`config.mk`:
```
export PLATFORM = ihp-sg13g2
export DESIGN_NAME = id_pipe_stage_flat
export DESIGN_NICKNAME = d
export VERILOG_FILES = /design/src/rtl/id_pipe_stage_if.sv /design/src/rtl/id_pipe_stage.sv /design/src/flat_wrapper.sv
export SDC_FILE = /design/constraint.sdc
export NUM_CORES = 2
export LEC_CHECK = 0
export BUFFER_PORTS_ARGS = -buffer_cell sg13g2_buf_2
export CAP_MARGIN = 20
export CORE_ASPECT_RATIO = 0.5
export CORE_MARGIN = 20
export CORE_UTILIZATION = 50
export DETAILED_ROUTE_END_ITERATION = 7
export PLACE_DENSITY = 0.65
export SYNTH_ARGS = -nofsm -noshare
export SYNTH_HDL_FRONTEND = slang
export SYNTH_SLANG_ARGS = --single-unit
```
`constraint.sdc`:
```
create_clock -name i_clock -period 2.25 [get_ports i_clock]
set_input_delay 0.45 -clock i_clock [delete_from_list [all_inputs] [get_ports i_clock]]
set_output_delay 0.45 -clock i_clock [all_outputs]
set_load 0.1 [all_outputs]
```
`src/rtl/id_pipe_stage_if.sv`:
```
// Bus bundle between the IF/ID stage, the writeback/debug ports and the ID/EX register.
// Clock and reset remain plain ports on id_pipe_stage.
interface id_pipe_stage_if #(
   parameter int NB_DATA = 32,
   parameter int NB_PC   = 32,
   parameter int NB_REG  = 5
);
   logic                i_enable;
   logic                i_valid;
   logic [31:0]         i_inst;
   logic [NB_PC-1:0]    i_pc;
   logic                i_flush;
   logic                i_wb_write;
   logic [NB_REG-1:0]   i_wb_addr;
   logic [NB_DATA-1:0]  i_wb_data;
   logic [NB_REG-1:0]   i_dbg_addr;

   logic [NB_DATA-1:0]  o_dbg_data;
   logic                o_stall;
   logic                o_redirect;
   logic [NB_PC-1:0]    o_redirect_addr;
   logic                o_valid;
   logic [NB_PC-1:0]    o_pc;
   logic [NB_DATA-1:0]  o_data_a;
   logic [NB_DATA-1:0]  o_data_b;
   logic [NB_DATA-1:0]  o_imm;
   logic [NB_DATA-1:0]  o_shamt;
   logic [NB_REG-1:0]   o_rs;
   logic [NB_REG-1:0]   o_rt;
   logic [NB_REG-1:0]   o_dest;
   logic [7:0]          o_ctrl;
   logic                o_halted;

   modport master (
      output i_enable, i_valid, i_inst, i_pc, i_flush,
             i_wb_write, i_wb_addr, i_wb_data, i_dbg_addr,
      input  o_dbg_data, o_stall, o_redirect, o_redirect_addr, o_valid, o_pc,
             o_data_a, o_data_b, o_imm, o_shamt, o_rs, o_rt, o_dest, o_ctrl, o_halted
   );

   modport slave (
      input  i_enable, i_valid, i_inst, i_pc, i_flush,
             i_wb_write, i_wb_addr, i_wb_data, i_dbg_addr,
      output o_dbg_data, o_stall, o_redirect, o_redirect_addr, o_valid, o_pc,
             o_data_a, o_data_b, o_imm, o_shamt, o_rs, o_rt, o_dest, o_ctrl, o_halted
   );
endinterface

```
`src/rtl/id_pipe_stage.sv`:
```
// Instruction decode stage: register file with write-before-read bypass, decoder,
// load-use stall, jump redirect and the ID/EX pipeline register with sticky halt.
//
// state   | meaning
// ST_RUN  | decoding normally
// ST_HALT | a hlt was loaded into ID/EX; every later slot is a bubble until reset
module id_pipe_stage #(
   parameter int NB_DATA   = 32,
   parameter int NB_PC     = 32,
   parameter int NB_REG    = 5,
   parameter int HAZARD_EN = 1
) (
   input logic            i_clock,
   input logic            i_reset,
   id_pipe_stage_if.slave bus
);
   localparam int DEPTH = 2 ** NB_REG;

   localparam logic [5:0] OP_RTYPE = 6'h00;
   localparam logic [5:0] OP_J     = 6'h02;
   localparam logic [5:0] OP_JAL   = 6'h03;
   localparam logic [5:0] OP_BEQ   = 6'h04;
   localparam logic [5:0] OP_BNE   = 6'h05;
   localparam logic [5:0] OP_LW    = 6'h23;
   localparam logic [5:0] OP_SW    = 6'h2B;
   localparam logic [5:0] OP_HLT   = 6'h3F;
   localparam logic [5:0] FN_JR    = 6'h08;
   localparam logic [5:0] FN_JALR  = 6'h09;

   localparam int C_REG_WRITE = 0;
   localparam int C_MEM_READ  = 1;
   localparam int C_MEM_WRITE = 2;
   localparam int C_BRANCH    = 3;
   localparam int C_ALU_SRC   = 4;
   localparam int C_JUMP      = 5;
   localparam int C_JR        = 6;
   localparam int C_HLT       = 7;

   typedef enum logic {ST_RUN, ST_HALT} state_t;
   state_t state, state_nxt;

   logic [NB_DATA-1:0] regs [DEPTH];

   logic [5:0]         op, funct;
   logic [NB_REG-1:0]  rs, rt, rd;
   logic [4:0]         shamt;
   logic [15:0]        imm16;
   logic [NB_DATA-1:0] rs_data, rt_data;
   logic [7:0]         ctrl;
   logic [NB_REG-1:0]  dest;
   logic               reads_rt, is_jump, is_jreg;
   logic               wb_fire, load_use, stall, halted, bubble, load_hlt;

   assign op    = bus.i_inst[31:26];
   assign rs    = NB_REG'(bus.i_inst[25:21]);
   assign rt    = NB_REG'(bus.i_inst[20:16]);
   assign rd    = NB_REG'(bus.i_inst[15:11]);
   assign shamt = bus.i_inst[10:6];
   assign funct = bus.i_inst[5:0];
   assign imm16 = bus.i_inst[15:0];

   assign wb_fire = bus.i_wb_write && bus.i_enable && (bus.i_wb_addr != '0);

   // A write landing this cycle is visible to every read port in the same cycle.
   function automatic logic [NB_DATA-1:0] read_port(input logic [NB_REG-1:0] addr);
      if (addr == '0)
         return '0;
      if (wb_fire && (bus.i_wb_addr == addr))
         return bus.i_wb_data;
      return regs[addr];
   endfunction

   always_comb begin
      rs_data        = read_port(rs);
      rt_data        = read_port(rt);
      bus.o_dbg_data = read_port(bus.i_dbg_addr);
   end

   always_comb begin
      ctrl     = '0;
      dest     = '0;
      reads_rt = 1'b0;
      is_jump  = 1'b0;
      is_jreg  = 1'b0;
      case (op)
         OP_RTYPE: begin
            if (funct == FN_JR) begin
               ctrl[C_JR] = 1'b1;
               is_jreg    = 1'b1;
            end else if (funct == FN_JALR) begin
               ctrl[C_JR]        = 1'b1;
               ctrl[C_REG_WRITE] = 1'b1;
               dest              = rd;
               is_jreg           = 1'b1;
            end else begin
               ctrl[C_REG_WRITE] = 1'b1;
               dest              = rd;
               reads_rt          = 1'b1;
            end
         end
         OP_LW: begin
            ctrl[C_REG_WRITE] = 1'b1;
            ctrl[C_MEM_READ]  = 1'b1;
            ctrl[C_ALU_SRC]   = 1'b1;
            dest              = rt;
         end
         OP_SW: begin
            ctrl[C_MEM_WRITE] = 1'b1;
            ctrl[C_ALU_SRC]   = 1'b1;
            reads_rt          = 1'b1;
         end
         OP_BEQ, OP_BNE: begin
            ctrl[C_BRANCH] = 1'b1;
            reads_rt       = 1'b1;
         end
         OP_J: begin
            ctrl[C_JUMP] = 1'b1;
            is_jump      = 1'b1;
         end
         OP_JAL: begin
            ctrl[C_JUMP]      = 1'b1;
            ctrl[C_REG_WRITE] = 1'b1;
            dest              = NB_REG'(31);
            is_jump           = 1'b1;
         end
         OP_HLT: ctrl[C_HLT] = 1'b1;
         default: begin
            ctrl[C_REG_WRITE] = 1'b1;
            ctrl[C_ALU_SRC]   = 1'b1;
            dest              = rt;
         end
      endcase
   end

   assign halted   = (state == ST_HALT);
   assign load_use = (HAZARD_EN != 0) && bus.i_valid && bus.o_valid && bus.o_ctrl[C_MEM_READ]
                     && (bus.o_dest != '0)
                     && ((bus.o_dest == rs) || ((bus.o_dest == rt) && reads_rt));
   // Flush discards the dependent instruction, so holding IF would be pointless.
   assign stall    = load_use && !bus.i_flush && !halted;
   assign bubble   = bus.i_flush || !bus.i_valid || stall || halted;
   assign load_hlt = !bubble && (op == OP_HLT);

   assign bus.o_stall         = stall;
   assign bus.o_halted        = halted;
   assign bus.o_redirect      = bus.i_valid && bus.i_enable && !stall && !bus.i_flush && !halted
                                && (is_jump || is_jreg);
   assign bus.o_redirect_addr = is_jreg ? NB_PC'(rs_data)
                                        : {bus.i_pc[NB_PC-1:26], bus.i_inst[25:0]};

   always_comb begin
      state_nxt = state;
      case (state)
         ST_RUN:  if (bus.i_enable && load_hlt) state_nxt = ST_HALT;
         ST_HALT: state_nxt = ST_HALT;
      endcase
   end

   always_ff @(posedge i_clock or negedge i_reset) begin
      if (!i_reset)
         state <= ST_RUN;
      else
         state <= state_nxt;
   end

   always_ff @(posedge i_clock or negedge i_reset) begin
      if (!i_reset) begin
         for (int i = 0; i < DEPTH; i++)
            regs[i] <= '0;
      end else if (wb_fire) begin
         regs[bus.i_wb_addr] <= bus.i_wb_data;
      end
   end

   always_ff @(posedge i_clock or negedge i_reset) begin
      if (!i_reset) begin
         bus.o_valid  <= 1'b0;
         bus.o_pc     <= '0;
         bus.o_data_a <= '0;
         bus.o_data_b <= '0;
         bus.o_imm    <= '0;
         bus.o_shamt  <= '0;
         bus.o_rs     <= '0;
         bus.o_rt     <= '0;
         bus.o_dest   <= '0;
         bus.o_ctrl   <= '0;
      end else if (bus.i_enable) begin
         if (bubble) begin
            bus.o_valid  <= 1'b0;
            bus.o_pc     <= '0;
            bus.o_data_a <= '0;
            bus.o_data_b <= '0;
            bus.o_imm    <= '0;
            bus.o_shamt  <= '0;
            bus.o_rs     <= '0;
            bus.o_rt     <= '0;
            bus.o_dest   <= '0;
            bus.o_ctrl   <= '0;
         end else begin
            bus.o_valid  <= 1'b1;
            bus.o_pc     <= bus.i_pc;
            bus.o_data_a <= rs_data;
            bus.o_data_b <= rt_data;
            bus.o_imm    <= {{(NB_DATA-16){imm16[15]}}, imm16};
            bus.o_shamt  <= NB_DATA'(shamt);
            bus.o_rs     <= rs;
            bus.o_rt     <= rt;
            bus.o_dest   <= dest;
            bus.o_ctrl   <= ctrl;
         end
      end
   end
endmodule

```
`src/flat_wrapper.sv`:
```
// flat-port wrapper written by rule: the top's interface ports become plain ports
module id_pipe_stage_flat 
#(
   parameter int NB_DATA   = 32,
   parameter int NB_PC     = 32,
   parameter int NB_REG    = 5,
   parameter int HAZARD_EN = 1
)
  (i_clock, i_reset, bus_i_enable, bus_i_valid, bus_i_inst, bus_i_pc, bus_i_flush, bus_i_wb_write, bus_i_wb_addr, bus_i_wb_data, bus_i_dbg_addr, bus_o_dbg_data, bus_o_stall, bus_o_redirect, bus_o_redirect_addr, bus_o_valid, bus_o_pc, bus_o_data_a, bus_o_data_b, bus_o_imm, bus_o_shamt, bus_o_rs, bus_o_rt, bus_o_dest, bus_o_ctrl, bus_o_halted);
  id_pipe_stage_if #(.NB_DATA(NB_DATA), .NB_PC(NB_PC), .NB_REG(NB_REG)) bus_i ();
  input logic i_clock;
  input logic i_reset;
  input wire logic [$bits(bus_i.i_enable)-1:0] bus_i_enable;
  input wire logic [$bits(bus_i.i_valid)-1:0] bus_i_valid;
  input wire logic [$bits(bus_i.i_inst)-1:0] bus_i_inst;
  input wire logic [$bits(bus_i.i_pc)-1:0] bus_i_pc;
  input wire logic [$bits(bus_i.i_flush)-1:0] bus_i_flush;
  input wire logic [$bits(bus_i.i_wb_write)-1:0] bus_i_wb_write;
  input wire logic [$bits(bus_i.i_wb_addr)-1:0] bus_i_wb_addr;
  input wire logic [$bits(bus_i.i_wb_data)-1:0] bus_i_wb_data;
  input wire logic [$bits(bus_i.i_dbg_addr)-1:0] bus_i_dbg_addr;
  output wire logic [$bits(bus_i.o_dbg_data)-1:0] bus_o_dbg_data;
  output wire logic [$bits(bus_i.o_stall)-1:0] bus_o_stall;
  output wire logic [$bits(bus_i.o_redirect)-1:0] bus_o_redirect;
  output wire logic [$bits(bus_i.o_redirect_addr)-1:0] bus_o_redirect_addr;
  output wire logic [$bits(bus_i.o_valid)-1:0] bus_o_valid;
  output wire logic [$bits(bus_i.o_pc)-1:0] bus_o_pc;
  output wire logic [$bits(bus_i.o_data_a)-1:0] bus_o_data_a;
  output wire logic [$bits(bus_i.o_data_b)-1:0] bus_o_data_b;
  output wire logic [$bits(bus_i.o_imm)-1:0] bus_o_imm;
  output wire logic [$bits(bus_i.o_shamt)-1:0] bus_o_shamt;
  output wire logic [$bits(bus_i.o_rs)-1:0] bus_o_rs;
  output wire logic [$bits(bus_i.o_rt)-1:0] bus_o_rt;
  output wire logic [$bits(bus_i.o_dest)-1:0] bus_o_dest;
  output wire logic [$bits(bus_i.o_ctrl)-1:0] bus_o_ctrl;
  output wire logic [$bits(bus_i.o_halted)-1:0] bus_o_halted;
  assign bus_i.i_enable = bus_i_enable;
  assign bus_i.i_valid = bus_i_valid;
  assign bus_i.i_inst = bus_i_inst;
  assign bus_i.i_pc = bus_i_pc;
  assign bus_i.i_flush = bus_i_flush;
  assign bus_i.i_wb_write = bus_i_wb_write;
  assign bus_i.i_wb_addr = bus_i_wb_addr;
  assign bus_i.i_wb_data = bus_i_wb_data;
  assign bus_i.i_dbg_addr = bus_i_dbg_addr;
  assign bus_o_dbg_data = bus_i.o_dbg_data;
  assign bus_o_stall = bus_i.o_stall;
  assign bus_o_redirect = bus_i.o_redirect;
  assign bus_o_redirect_addr = bus_i.o_redirect_addr;
  assign bus_o_valid = bus_i.o_valid;
  assign bus_o_pc = bus_i.o_pc;
  assign bus_o_data_a = bus_i.o_data_a;
  assign bus_o_data_b = bus_i.o_data_b;
  assign bus_o_imm = bus_i.o_imm;
  assign bus_o_shamt = bus_i.o_shamt;
  assign bus_o_rs = bus_i.o_rs;
  assign bus_o_rt = bus_i.o_rt;
  assign bus_o_dest = bus_i.o_dest;
  assign bus_o_ctrl = bus_i.o_ctrl;
  assign bus_o_halted = bus_i.o_halted;
  id_pipe_stage #(.NB_DATA(NB_DATA), .NB_PC(NB_PC), .NB_REG(NB_REG), .HAZARD_EN(HAZARD_EN)) u_core (.i_clock(i_clock), .i_reset(i_reset), .bus(bus_i));
endmodule
```
==> reports/qor.csv <==
metric,value,unit
DR WL Metal4,26300,microns
Hold Buf Count CTS,0,
largest net degree at the start of global routing,17,
fin util,59.5,%
post-route insts no fill,7120,
outcome,finished with violations,
CP endpoint kind,output pin,
wire per inst,57.8,microns
PD cells,390,nW/um^2
WL final,412000,microns
total clock sinks,1129,
Setup CP Type,in2out,
Initial DRC Count,5395,
ANT cells,0,
max-fanout violation count,1,
Max-cap violations,0,
fin crit period,2.91,ns
DRC,0,
FILL cells,12391,
Hold/Removal Path Class,in2reg,
Top Ports,363,
vias in the first global route,57773,
pre-CTS setup slack,-1.08,ns
failing checks,"max-fanout violations, negative setup slack",
Vias/cell,8.17,
Antenna Nets Post-Route,0,
"Seq/Total Area, Yosys",40.9,%
Final Hold Viols,0,
Die Span X,776,microns
Synth Cell Area,135000,sq um
H-tree levels,5,
# rows,96,
Avg Inst Size Synth,20.5,sq um
Metal3 routed WL,204000,microns
die height,408,microns
total grt overflow,0,
port bufs,335,
worst skew pair latency,0.44,ns
number of synthesized register bits,1129,
Bufs on Longest Clock Path,4,
Leakage,8290,nW
VDD IR-drop max,9.61,mV
maximum fanout along the worst path,8,
first-pass GRT wire length,562000,microns
Final #Nets,7218,
all-layer global routing usage,16.1,%
Max transition margin,78.1,%
Cells after Synth,6613,
CTS root buf,buf_16,
"Reg clk slew, reported paths",0.02,ns
GP Congestion,0.576,
RSZ-0062 raised after global routing,yes,
total die area,316000,sq um
hpwl dp,317000,microns
first drt pass iteration count,6,
initial core utilization,50.7,%
Layout area overhead,17.3,%
layout cell share with drive strength beyond 1,22.2,%
CP Data Arrival Time,2.46,ns
via count,58188,
final worst setup slack,-0.656,ns
PnR Total Power,61.9,mW
TritonCTS Buffers,191,
post-synth cell types,34,
post-route clock period utilization,129,%
Yosys Warn Count,1,
type of origin of the critical path,input pin,
Layout Skew,0.0131,ns
Peak Freq,344,MHz
Placed Cells incl. Taps,6801,
Core Box Area,267000,sq um
Metal2 Wirelength,176000,microns
# Taps,0,
Worst Tran Pin Value,0.549,ns
setup violators final,64,
initial antenna violation count,0,
CTS tree,done,
CP required,1.80,ns
Final Slew Violations,0,
synthesized netlist by cell type:
library cell / instances / area, sq um
nand3_1: 65 / 590
or3_1: 52 / 660
buf_4: 164 / 2380
nand2_1: 185 / 1340
nor2b_1: 173 / 1570
or2_1: 29 / 263
and4_1: 4 / 58.1
nand3b_1: 9 / 114
a21oi_1: 141 / 1280
or4_1: 6 / 87.1
and2_1: 26 / 236
nand4_1: 18 / 196
buf_8: 32 / 755
a221oi_1: 160 / 2320
nor4_2: 1 / 21.8
xnor2_1: 14 / 203
and3_1: 6 / 76.2
mux4_1: 621 / 23700
buf_2: 256 / 2320
nor2_1: 129 / 936
buf_16: 3 / 136
dfrbpq_1: 1129 / 55300
nor4_1: 38 / 414
a22oi_1: 72 / 781
o21ai_1: 244 / 2210
xor2_1: 11 / 160
inv_1: 55 / 299
buf_1: 1302 / 9450
mux2_1: 1328 / 24100
nor3_1: 110 / 998
nand2b_1: 147 / 1330
tielo: 1 / 7.26
inv_2: 1 / 7.26
a21o_1: 81 / 1030
flip-flops by register name, indices dropped and copies added, names as in the netlist:
| register | cells |
|---|---|
| u_core.bus.o_rt | 5 |
| u_core.regs | 992 |
| u_core.bus.o_rs | 5 |
| u_core.bus.o_pc | 32 |
| u_core.bus.o_ctrl | 8 |
| u_core.bus.o_data_b | 32 |
| u_core.bus.o_halted | 1 |
| u_core.bus.o_dest | 5 |
| u_core.bus.o_valid | 1 |
| u_core.bus.o_data_a | 32 |
| u_core.bus.o_imm | 16 |
area by class of cell:
| class | instances | area [sq um] | area share [%] |
|---|---|---|---|
| inverters | 56 | 310 | 0.196 |
| repair buffers | 2031 | 28200 | 17.8 |
| tie cells | 27 | 196 | 0.124 |
| clock buffers | 206 | 9340 | 5.89 |
| multi-input cells | 3670 | 65300 | 41.1 |
| clock inverters | 1 | 5.44 | 0.00343 |
| flip-flops and latches | 1129 | 55300 | 34.9 |
final timing paths:
check	slack, ns	start	endpoint	cells past startpoint
max	-0.66	bus_i_inst[21]	bus_o_redirect_addr[1]	19
min	0.20	bus_i_pc[22]	u_core.bus.o_pc[22]$_DFFE_PN0P_	2
max reg2reg	0.26	u_core.bus.o_dest[2]$_DFFE_PN0P_	u_core.bus.o_data_b[29]$_DFFE_PN0P_	10
min reg2reg	0.29	u_core.bus.o_imm[5]$_DFFE_PN0P_	u_core.bus.o_imm[5]$_DFFE_PN0P_	2
max in group asynchronous	0.98	i_reset	u_core.regs[452]$_DFFE_PN0P_	5
min in group asynchronous	0.62	i_reset	u_core.bus.o_ctrl[0]$_DFFE_PN0P_	2
kinds of logic (layout without fill, tap and decap cells):
| family | count (synthesis) | after routing | synth area share (%) |
|---|---|---|---|
| compound gates | 698 | 698 | 5.64 |
| xor+xnor | 25 | 25 | 0.268 |
| buf+inv | 1813 | 2294 | 11.3 |
| flops | 1129 | 1129 | 40.9 |
| mux | 1949 | 1949 | 35.3 |
| other cells | 1 | 27 | 0.00536 |
| simple gates | 998 | 998 | 6.57 |
report_power, final:
part / total [mW] / internal [mW] / switching (mW)
registers: 32.0 / 30.3 / 1.76
clock network: 20.2 / 13.3 / 6.90
logic: 9.65 / 5.49 / 4.16
total: 61.9 / 49.1 / 12.8
through the flow:
stage	area, sq um	hold slack [ns]	setup TNS (ns)
2_1_floorplan	137000	0.335	-13.00
3_3_place_gp	145000	0.281	-37.05
3_5_place_dp	145000	0.281	-39.62
4_1_cts	157000	0.0727	-21.16
5_1_grt	159000	0.0695	-27.19
6_report	159000	0.200	-21.89
worst max-delay path, stage by stage:
cell and delay [ns]:
buf_16 0.06, buf_16 0.08, buf_1 0.11, buf_16 0.09, buf_16 0.07, buf_16 0.07
buf_16 0.07, buf_16 0.08, buf_8 0.09, buf_8 0.09, buf_1 0.08, mux2_1 0.15
nor3_1 0.05, nor4_2 0.12, nand4_1 0.14, o21ai_1 0.22, buf_8 0.15, a21o_1 0.15
buf_16 0.11
layer usage:
| metal | share of wire [%] | global-route usage (%) |
|---|---|---|
| Metal2 | 43 | 34.1 |
| Metal5 | 1.2 | 0.610 |
| Metal4 | 6.4 | 1.06 |
| Metal3 | 50 | 29.0 |
placed cells by master (no fill, tap or decap), types with 29 or more instances in the layout:
master	synthesis	layout
mux2_1	1328	1313
inv_1	55	54
buf_1	1302	785
buf_16	3	360
dfrbpq_1	1129	1127
buf_4	164	195
a21oi_1	141	108
nor2_2	0	29
or3_1	52	52
a22oi_1	72	72
nor2b_1	173	165
nor2_1	129	100
o21ai_1	244	244
buf_2	256	583
nand2b_1	147	144
or2_1	29	29
a21o_1	81	78
mux4_1	621	621
a21oi_2	0	33
a221oi_1	160	160
nand3_1	65	65
nor3_1	110	101
nand2_1	185	179
buf_8	32	314
what timing repair did:
action	4_1_cts	5_1_grt
gates resized for setup	328	129
setup buffers	93	40
hold endpoints to repair	0	0
endpoints found under the setup margin	66	66
pin swaps	134	88
Power figures use the tool's default switching activity.
